**src/rtl/usb_pkt_pkg.sv**
```systemverilog
// Shared definitions for the USB stream packetizer: header layout, FSM states
// and header builders.
package usb_pkt_pkg;

  localparam logic [7:0] PKT_MAGIC = 8'hA5;

  // Header word 0: {magic, stream id, sequence}
  localparam int HDR0_MAGIC_LSB = 24;
  localparam int HDR0_ID_LSB    = 16;
  localparam int HDR0_SEQ_LSB   = 0;
  // Header word 1: {drop count, payload length}
  localparam int HDR1_DROP_LSB  = 16;
  localparam int HDR1_LEN_LSB   = 0;

  typedef enum logic [2:0] {
    ST_IDLE,
    ST_HDR0,
    ST_HDR1,
    ST_PAYLOAD,
    ST_PAD,
    ST_PUSH
  } pkt_state_e;

  function automatic logic [31:0] build_hdr0(input logic [7:0] id, input logic [15:0] seq);
    logic [31:0] h;
    h = '0;
    h[HDR0_MAGIC_LSB +: 8] = PKT_MAGIC;
    h[HDR0_ID_LSB    +: 8] = id;
    h[HDR0_SEQ_LSB   +: 16] = seq;
    return h;
  endfunction

  function automatic logic [31:0] build_hdr1(input logic [15:0] drops, input logic [15:0] len);
    logic [31:0] h;
    h = '0;
    h[HDR1_DROP_LSB +: 16] = drops;
    h[HDR1_LEN_LSB  +: 16] = len;
    return h;
  endfunction

endpackage

```
**src/rtl/usb_stream_packetizer.sv**
```systemverilog
// Frames a 32-bit sample stream into fixed-size packets (2 header words +
// PAYLOAD_WORDS payload words + push) for one FT601 write-buffer channel.
module usb_stream_packetizer
  import usb_pkt_pkg::*;
#(
  parameter int         PAYLOAD_WORDS = 254,
  parameter logic [7:0] STREAM_ID     = 8'h00
) (
  input  logic        clk,
  input  logic        reset_n,
  input  logic        enable,
  input  logic [31:0] in_data,
  input  logic        in_valid,
  output logic        in_ready,
  output logic [31:0] wr_data,
  output logic [3:0]  wr_be,
  output logic        wr_en,
  output logic        wr_push,
  input  logic        wr_almost_full,
  input  logic        wr_has_packet_space,
  output logic [15:0] seq_num,
  output logic [15:0] drop_count
);

  localparam int              CW   = $clog2(PAYLOAD_WORDS + 1);
  localparam logic [CW-1:0]   LAST = CW'(PAYLOAD_WORDS);
  localparam logic [15:0]     LEN  = 16'(PAYLOAD_WORDS);

  pkt_state_e    state_q, state_d;
  logic [CW-1:0] cnt_q, cnt_d, cnt_inc;
  logic [31:0]   wr_data_q, wr_data_d;
  logic [3:0]    wr_be_q, wr_be_d;
  logic          wr_en_q, wr_en_d;
  logic          wr_push_q, wr_push_d;
  logic [15:0]   seq_q, seq_d;
  logic [15:0]   drop_q, drop_d;
  logic          drop_now;

  assign cnt_inc    = cnt_q + 1'b1;
  assign wr_data    = wr_data_q;
  assign wr_be      = wr_be_q;
  assign wr_en      = wr_en_q;
  assign wr_push    = wr_push_q;
  assign seq_num    = seq_q;
  assign drop_count = drop_q;

  // Input handshake: only payload words are taken, and only with room downstream
  always_comb begin
    in_ready = (state_q == ST_PAYLOAD) && enable && !wr_almost_full;
    drop_now = in_valid && !in_ready;
  end

  // Next-state, counter and registered-output computation
  always_comb begin
    state_d   = state_q;
    cnt_d     = cnt_q;
    seq_d     = seq_q;
    wr_data_d = '0;
    wr_be_d   = '0;
    wr_en_d   = 1'b0;
    wr_push_d = 1'b0;
    drop_d    = (drop_now && drop_q != 16'hFFFF) ? drop_q + 16'd1 : drop_q;
    case (state_q)
      ST_IDLE: begin
        // Space for a whole packet is checked once here; headers never stall
        if (enable && wr_has_packet_space) state_d = ST_HDR0;
      end
      ST_HDR0: begin
        wr_data_d = build_hdr0(STREAM_ID, seq_q);
        wr_be_d   = 4'hF;
        wr_en_d   = 1'b1;
        cnt_d     = '0;
        state_d   = ST_HDR1;
      end
      ST_HDR1: begin
        // Drops are reported here; one arriving this very cycle is kept for next time
        wr_data_d = build_hdr1(drop_q, LEN);
        wr_be_d   = 4'hF;
        wr_en_d   = 1'b1;
        drop_d    = {15'd0, drop_now};
        state_d   = ST_PAYLOAD;
      end
      ST_PAYLOAD: begin
        if (in_valid && in_ready) begin
          wr_data_d = in_data;
          wr_be_d   = 4'hF;
          wr_en_d   = 1'b1;
          cnt_d     = cnt_inc;
          if (cnt_inc == LAST) state_d = ST_PUSH;
        end else if (!enable) begin
          state_d = ST_PAD;
        end
      end
      ST_PAD: begin
        // Pad words carry no enabled bytes but still fill the fixed packet size
        if (!wr_almost_full) begin
          wr_en_d = 1'b1;
          cnt_d   = cnt_inc;
          if (cnt_inc == LAST) state_d = ST_PUSH;
        end
      end
      ST_PUSH: begin
        wr_push_d = 1'b1;
        seq_d     = seq_q + 16'd1;
        state_d   = ST_IDLE;
      end
      default: state_d = ST_IDLE;
    endcase
  end

  // State and output registers; reset abandons any partial packet without a push
  always_ff @(posedge clk) begin
    if (!reset_n) begin
      state_q   <= ST_IDLE;
      cnt_q     <= '0;
      wr_data_q <= '0;
      wr_be_q   <= '0;
      wr_en_q   <= 1'b0;
      wr_push_q <= 1'b0;
      seq_q     <= '0;
      drop_q    <= '0;
    end else begin
      state_q   <= state_d;
      cnt_q     <= cnt_d;
      wr_data_q <= wr_data_d;
      wr_be_q   <= wr_be_d;
      wr_en_q   <= wr_en_d;
      wr_push_q <= wr_push_d;
      seq_q     <= seq_d;
      drop_q    <= drop_d;
    end
  end

endmodule

```
**config.mk**
```make
export PLATFORM = ihp-sg13g2
export DESIGN_NAME = usb_stream_packetizer
export DESIGN_NICKNAME = d
export VERILOG_FILES = /design/src/rtl/usb_pkt_pkg.sv /design/src/rtl/usb_stream_packetizer.sv
export SDC_FILE = /design/constraint.sdc
export NUM_CORES = 1
export LEC_CHECK = 0
export BUFFER_PORTS_ARGS = -buffer_cell sg13g2_buf_2
export CELL_PAD_IN_SITES_DETAIL_PLACEMENT = 1
export CELL_PAD_IN_SITES_GLOBAL_PLACEMENT = 1
export CORE_ASPECT_RATIO = 1.5
export CORE_MARGIN = 24
export CORE_UTILIZATION = 42
export DETAILED_ROUTE_END_ITERATION = 12
export PLACE_DENSITY = 0.81
export RECOVER_POWER = 50
export SYNTH_ARGS = -nofsm -noshare
export SYNTH_HDL_FRONTEND = slang
export SYNTH_SLANG_ARGS = --single-unit
```
**constraint.sdc**
```tcl
create_clock -name clk -period 1.4 [get_ports clk]
set_clock_uncertainty 0.1 [all_clocks]
set_input_delay 0.28 -clock clk [delete_from_list [all_inputs] [get_ports clk]]
set_output_delay 0.28 -clock clk [all_outputs]
set_load 0.005 [all_outputs]
```
**ihp-sg13g2_excerpts/config.mk**
```make
# From ihp-sg13g2/config.mk (excerpt)
# A value set with ?= is a default, which the design's own settings replace.
export DONT_USE_CELLS += \
sg13g2_lgcp_1 \
sg13g2_sighold \
sg13g2_slgcp_1 \
sg13g2_dfrbp_2
export IO_PLACER_V ?= Metal2
export IO_PLACER_H ?= Metal3
export CORE_MARGIN ?= 17.5
export PLACE_DENSITY ?= 0.65
export MIN_ROUTING_LAYER    ?= Metal2
export MAX_ROUTING_LAYER    ?= Metal5
```
**ihp-sg13g2_excerpts/tech.lef**
```lef
# From ihp-sg13g2/lef/sg13g2_tech.lef (excerpt)
LAYER Metal2
  TYPE ROUTING ;
  DIRECTION VERTICAL ;
  PITCH 0.48 ;
  WIDTH 0.20 ;
END Metal2
LAYER Metal3
  TYPE ROUTING ;
  DIRECTION HORIZONTAL ;
  PITCH 0.42 ;
  WIDTH 0.20 ;
END Metal3
LAYER Metal4
  TYPE ROUTING ;
  DIRECTION VERTICAL ;
  PITCH 0.48 ;
  WIDTH 0.20 ;
END Metal4
LAYER Metal5
  TYPE ROUTING ;
  DIRECTION HORIZONTAL ;
  PITCH 0.42 ;
  WIDTH 0.20 ;
END Metal5
# From ihp-sg13g2/lef/sg13g2_stdcell.lef (excerpt)
SITE CoreSite
  CLASS CORE ;
  SIZE 0.48 BY 3.78 ;
END CoreSite
```
**ihp-sg13g2_excerpts/setRC.tcl**
```tcl
# From ihp-sg13g2/setRC.tcl (excerpt)
# kohm/um and pF/um, for estimates until the routed wires are extracted.
set_layer_rc -layer Metal2 -resistance 2.53519E-03 -capacitance 1.69121E-04
set_layer_rc -layer Metal3 -resistance 1.54329E-03 -capacitance 1.82832E-04
set_layer_rc -layer Metal4 -resistance 6.31424E-04 -capacitance 1.66454E-04
set_layer_rc -layer Metal5 -resistance 6.84051E-04 -capacitance 8.57431E-05
set_wire_rc -signal -resistance 2.07259E-03 -capacitance 1.73072E-04
set_wire_rc -clock -resistance 2.48603E-03 -capacitance 1.44812E-04
```
**ihp-sg13g2_excerpts/cells.lib**
```liberty
/* Parts of the Liberty data used for synthesis and timing (excerpt, values as in the source).
   Cells: for some kinds of gate, the type with the most total area after synthesis. It also covers
   part of the worst setup path after layout. Some of that path's arcs have their delay table, with
   only the index points near the path's slews and loads. Of an arc's conditions, only those that
   set its delay on the path are kept. Everything else is left out. */
/* ihp-sg13g2/lib/sg13g2_stdcell_typ_1p20V_25C.lib */
library (sg13g2_stdcell_typ_1p20V_25C) {
  delay_model : table_lookup;
  capacitive_load_unit (1,pf);
  leakage_power_unit : "1pW";
  time_unit : "1ns";
  voltage_unit : "1V";
  input_threshold_pct_fall : 50;
  input_threshold_pct_rise : 50;
  nom_temperature : 25;
  nom_voltage : 1.2;
  output_threshold_pct_fall : 50;
  output_threshold_pct_rise : 50;
  slew_lower_threshold_pct_fall : 20;
  slew_lower_threshold_pct_rise : 20;
  slew_upper_threshold_pct_fall : 80;
  slew_upper_threshold_pct_rise : 80;
  operating_conditions (sg13g2_stdcell_typ_1p20V_25C) {
    process : 1;
    temperature : 25;
    voltage : 1.2;
  }
  lu_table_template (TIMING_DELAY_7x7ds1) {
    variable_1 : input_net_transition;
    variable_2 : total_output_net_capacitance;
  }
  cell (sg13g2_a22oi_1) {
    area : 10.8486;
    cell_leakage_power : 138.865;
    pin (Y) {
      direction : "output";
      function : "!((A1*A2)+(B1*B2))";
    }
    pin (A1) {
      direction : "input";
      capacitance : 0.00310361;
    }
    pin (A2) {
      direction : "input";
      capacitance : 0.00309569;
    }
    pin (B1) {
      direction : "input";
      capacitance : 0.00303787;
    }
    pin (B2) {
      direction : "input";
      capacitance : 0.00301539;
    }
  }
  cell (sg13g2_buf_2) {
    area : 9.072;
    pin (X) {
      direction : "output";
      function : "A";
      timing () {
        related_pin : "A";
        timing_sense : positive_unate;
        timing_type : combinational;
        cell_rise (TIMING_DELAY_7x7ds1) {
          index_1 ("0.0966, 0.174, 0.3294");
          index_2 ("0.001, 0.0468");
          values ( \
            "0.0935084, 0.164723", \
            "0.117733, 0.190429", \
            "0.152792, 0.229717" \
          );
        }
      }
    }
    pin (A) {
      direction : "input";
      capacitance : 0.00261926;
    }
  }
  cell (sg13g2_buf_4) {
    area : 14.5152;
    pin (X) {
      direction : "output";
      function : "A";
      timing () {
        related_pin : "A";
        timing_sense : positive_unate;
        timing_type : combinational;
        cell_fall (TIMING_DELAY_7x7ds1) {
          index_1 ("0.0966, 0.174, 0.3294");
          index_2 ("0.001, 0.0936");
          values ( \
            "0.0998451, 0.165055", \
            "0.124525, 0.191821", \
            "0.159644, 0.231784" \
          );
        }
      }
    }
    pin (A) {
      direction : "input";
      capacitance : 0.00370215;
    }
  }
  cell (sg13g2_dfrbpq_1) {
    area : 48.9888;
    cell_leakage_power : 510.516;
    pin (Q) {
      direction : "output";
      function : "IQ";
    }
    pin (CLK) {
      direction : "input";
      capacitance : 0.00276968;
    }
    pin (D) {
      direction : "input";
      capacitance : 0.00141962;
    }
    pin (RESET_B) {
      direction : "input";
      capacitance : 0.00508666;
    }
    ff (IQ,IQN) {
      clear : "RESET_B'";
      clocked_on : "CLK";
      next_state : "D";
    }
  }
  cell (sg13g2_dfrbpq_2) {
    area : 50.8032;
    pin (Q) {
      direction : "output";
      function : "IQ";
      timing () {
        related_pin : "CLK";
        timing_sense : non_unate;
        timing_type : rising_edge;
        cell_rise (TIMING_DELAY_7x7ds1) {
          index_1 ("0.0186, 0.0966, 0.174");
          index_2 ("0.001, 0.0468");
          values ( \
            "0.167479, 0.239245", \
            "0.205028, 0.276785", \
            "0.230715, 0.302456" \
          );
        }
      }
    }
    pin (CLK) {
      direction : "input";
      capacitance : 0.00277906;
    }
    pin (D) {
      direction : "input";
      capacitance : 0.00142328;
    }
    pin (RESET_B) {
      direction : "input";
      capacitance : 0.00513072;
    }
    ff (IQ,IQN) {
      clear : "RESET_B'";
      clocked_on : "CLK";
      next_state : "D";
    }
  }
  cell (sg13g2_nand3_1) {
    area : 9.072;
    pin (Y) {
      direction : "output";
      function : "!(A*B*C)";
      timing () {
        related_pin : "C";
        timing_sense : negative_unate;
        timing_type : combinational;
        cell_fall (TIMING_DELAY_7x7ds1) {
          index_1 ("0.0186, 0.0966");
          index_2 ("0.001, 0.0234");
          values ( \
            "0.0571511, 0.192513", \
            "0.0828929, 0.223763" \
          );
        }
      }
    }
    pin (A) {
      direction : "input";
      capacitance : 0.00287977;
    }
    pin (B) {
      direction : "input";
      capacitance : 0.00300949;
    }
    pin (C) {
      direction : "input";
      capacitance : 0.00297917;
    }
  }
  cell (sg13g2_nand4_1) {
    area : 10.8864;
    cell_leakage_power : 91.5718;
    pin (Y) {
      direction : "output";
      function : "!(A*B*C*D)";
    }
    pin (A) {
      direction : "input";
      capacitance : 0.00287103;
    }
    pin (B) {
      direction : "input";
      capacitance : 0.00301034;
    }
    pin (C) {
      direction : "input";
      capacitance : 0.00302907;
    }
    pin (D) {
      direction : "input";
      capacitance : 0.00299934;
    }
  }
  cell (sg13g2_nor2_1) {
    area : 7.2576;
    cell_leakage_power : 82.9235;
    pin (Y) {
      direction : "output";
      function : "!(A+B)";
      timing () {
        related_pin : "B";
        timing_sense : negative_unate;
        timing_type : combinational;
        cell_rise (TIMING_DELAY_7x7ds1) {
          index_1 ("0.0186, 0.0966, 0.174");
          index_2 ("0.001, 0.0234");
          values ( \
            "0.0354437, 0.167884", \
            "0.0583183, 0.203188", \
            "0.0706742, 0.236449" \
          );
        }
      }
    }
    pin (A) {
      direction : "input";
      capacitance : 0.00304068;
    }
    pin (B) {
      direction : "input";
      capacitance : 0.00291906;
    }
  }
  cell (sg13g2_xor2_1) {
    area : 14.5152;
    cell_leakage_power : 184.817;
    pin (X) {
      direction : "output";
      function : "(A^B)";
      timing () {
        related_pin : "B";
        timing_sense : positive_unate;
        timing_type : combinational;
        when : "!A";
        cell_fall (TIMING_DELAY_7x7ds1) {
          index_1 ("0.0186, 0.0966, 0.174");
          index_2 ("0.001, 0.0234");
          values ( \
            "0.0809645, 0.141876", \
            "0.112178, 0.174534", \
            "0.133433, 0.197358" \
          );
        }
      }
    }
    pin (A) {
      direction : "input";
      capacitance : 0.00574527;
    }
    pin (B) {
      direction : "input";
      capacitance : 0.00513561;
    }
  }
}
```
==> Use of the excerpt's cells after synthesis <==
{ "synth_cell_usage": {"columns": ["cell", "count", "total_area_um2"], "rows": [
  ["dfrbpq_1", 78, 3821.1],
  ["nor2_1", 61, 442.7],
  ["a22oi_1", 21, 227.8],
  ["nand4_1", 19, 206.8],
  ["xor2_1", 14, 203.2],
  ["nand3_1", 12, 108.9],
  ["buf_2", 5, 45.4],
  ["buf_4", 2, 29.0],
  ["other types (24)", 162, 1701.9],
  ["total", 374, 6786.9]
]} }

==> Worst setup path after layout, arc by arc <==
Extracted parasitics: loads include the wires, and delays are computed at the effective capacitance, not at the whole load.
{ "layout_path_start": {"path_kind": "register -> register", "launch_clk_at_ns": 0.2914} }
{ "layout_path_arcs": {"columns": ["cell", "pins", "edges", "wire_delay_in_ns", "in_slew_ns", "fanout", "load_pF", "arc_delay_ns"], "rows": [
  ["dfrbpq_2", "CLK to Q", "rise to rise", 0.0000, 0.0279, 8, 0.0364, 0.2272],
  ["nand3b_1", "C to Y", "rise to fall", 0.0003, 0.0841, 1, 0.0100, 0.1377],
  ["buf_4", "A to X", "fall to fall", 0.0001, 0.1074, 6, 0.0317, 0.1246],
  ["nor4_2", "A to Y", "fall to rise", 0.0009, 0.0400, 3, 0.0189, 0.2256],
  ["buf_2", "A to X", "rise to rise", 0.0003, 0.2222, 2, 0.0090, 0.1415],
  ["nand3_1", "C to Y", "rise to fall", 0.0001, 0.0382, 1, 0.0087, 0.1106],
  ["xor2_1", "B to X", "fall to fall", 0.0001, 0.1048, 1, 0.0036, 0.1216],
  ["nor2_1", "B to Y", "fall to rise", 0.0000, 0.0560, 1, 0.0020, 0.0528]
]} }
{ "layout_path_end": {"arrival_time_ns": 1.4350, "required_ns": 1.4729, "path_slack_ns": 0.0380} }

==> out/qor.yml <==
min_period_over_period: 0.9729
tightest_slew_ns: 0.2222
grt_pass1_vias: 3554
synthCells: 374
firstDrtPassIters: 4
wl_metal4_um: 456
worstPathArrival_ns: 1.43
drive_gt1_frac: 0.2512
clockBufferDepth: 2
fanout_violations: 1
synth_xor_area_frac: 0.04491
grt_max_degree: 17
synth_mux_area_frac: 0
synth_comb_area_leader: "simple AND/OR/NAND/NOR gates"
synthTopCellsByArea: "dfrbpq_1 (56%), nor2_1 (6.5%), a22oi_1 (3.4%)"
n_tap_cell: 0
antenna_found_initial: 0
placed_area_um2: 8608
relSlewSlack: 0.9114
finalMaxSlewViolations: 0
cts_made_buffers: 17
fin_setup_tns_ns: 0
setup_violations: 0
synth-simple-area-share: 0.2353
layout_common_cells: "buf_2 (118), tiehi (78), dfrbpq_1 (75), nor2_1 (61), buf_1 (53)"
port_buffers: 108
ys_warn_count: 1
yosysTopAreaCell: "dfrbpq_1"
overflow: 0
hp-class: "input port to register"
die_area_um2: 30920
rows: 40
vias: 3441
area_delta_synth_final_pct: 40.98
layout.nets: 667
dieHeight_um: 203.7
netlist.area_leader.share: 0.5630
violations: "max-fanout violations"
fin_area_um2: 9569
cts-root-buf: "buf_8"
via_per_inst: 5.471
critPathLaunchType: "register"
crit_path_max_fanout: 8
wl_metal2_um: 10530
synth-seq-cells: 78
ant_nets: 0
synth_cell_types: 32
maxCapViolCount: 0
numClockSinks: 78
h-tree-depth: 4
finalHoldViolations: 0
layout_commonest_cell: "buf_2"
required_ns: 1.47
cts_tree: "done"
fin_crit_ns: 1.362
dp_slack_ns: -0.007382
synth_seq_area_share: 0.5630
cp-end-kind: "register"
outcome: "finished with violations"
clk_latency_ns: 0.30
ir_worst_vdd_uv: 6715
drt_wl_total_um: 17490
leakagePower_nw: 377.3
hold_buffers: 0
grt_first_pass_wirelength_um: 26390
fp.coreArea_um2: 15680
power_density_nw_per_um2: 634.7
place_hpwl_um: 13730
critical_path_class: "register to register"
initialDrtViolationCount: 257
drc: 0
fin_ws_ns: 0.03795
path_clk_slew_ns: 0.03
power_mw: 6.074
ios: 109
antennaDiodeCount: 0
metal3_length_um: 6500
ys_dominant_reg_cell: "dfrbpq_1"
wl_per_cell_um: 27.80
gp_congestion: 0.5695
ff2ff_setup_slack_ns: 0.04
clock.fmax_ghz: 0.7342
initial_core_util: 0.4330
synth_area_per_cell_um2: 18.15
synth-compound-area-share: 0.1063
synth_area_um2: 6788
grtUsageTotal: 0.07746
die_width_um: 151.8
==> routing by layer <==
| layer | vias to the layer above | track usage | share of wire |
|---|---|---|---|
| Metal5 | - | 0 | 0 |
| Metal4 | 0 | 0.0008751 | 0.026 |
| Metal3 | 55 | 0.1018 | 0.37 |
| Metal2 | 1560 | 0.2218 | 0.60 |
| Metal1 | 1826 | - | - |
==> kinds of logic (layout without fill, tap and decap cells) <==
logic type / after synthesis / after routing
AND/OR/NAND/NOR: 172 / 172
flip-flops: 78 / 78
AO/OA/AOI/OAI: 68 / 68
buffers and inverters: 34 / 212
XOR/XNOR: 21 / 21
other: 1 / 78
==> worst max-delay path, stage by stage, from the launching register on <==
cell and delay (ns):
dfrbpq_2 0.23, nand3b_1 0.14, buf_4 0.12, nor4_2 0.23, buf_2 0.14, nand3_1 0.11
xor2_1 0.12, nor2_1 0.05
==> repair_timing <==
item / CTS / global route
endpoints found under the setup margin: 4 / 55
pin swaps: 1 / 9
gates cloned: 0 / 0
setup buffers: 4 / 17
gates resized for setup: 0 / 10
==> power by group <==
part	total (mW)	internal, mW	switching, mW
Sequential	3.11	3.09	0.0210
Combinational	0.524	0.235	0.289
Clock	2.44	1.71	0.725
==> layout make-up <==
type / instances / area (µm²)
clock buffers: 17 / 749.3
multi-input cells: 261 / 2633
inverters: 9 / 48.99
tie cells: 78 / 566.1
clock inverters: 2 / 10.89
flip-flops and latches: 78 / 3827
fillers: 1045 / 6107
repair buffers: 184 / 1735
==> worst paths after layout <==
path,startpoint,to,depth (start not counted)
worst max-delay path,state_q[0],seq_num[14],7
worst min-delay path,in_data[25],wr_data[25],3
worst max register to register,state_q[0],seq_num[14],7
worst min register to register,cnt_q[7],cnt_q[7],2
==> per-stage QoR <==
step	hold slack [ns]	cells	utilization
3_5_place_dp	0.2224	589	0.5491
5_1_grt	0.04734	629	0.6104
3_3_place_gp	0.2048	589	0.5491
4_1_cts	0.04554	612	0.5997
2_1_floorplan	0.1883	451	-
6_report	0.06559	629	0.6104
==> registers in the layout, summed over array words and instances, names as in the netlist <==
signal,count
cnt_q,8
wr_be,1
drop_count,16
state_q,3
wr_data,32
wr_en,1
wr_push,1
seq_num,16
==> synth_stat cells (9+ instances only) <==
cell,number
a21oi_1,21
a221oi_1,11
a22oi_1,21
and2_1,13
and4_1,10
buf_1,13
dfrbpq_1,78
inv_1,9
nand2_1,18
nand3_1,12
nand4_1,19
nor2_1,61
o21ai_1,13
xor2_1,14
No activity file was read; power rests on OpenSTA's default activity.
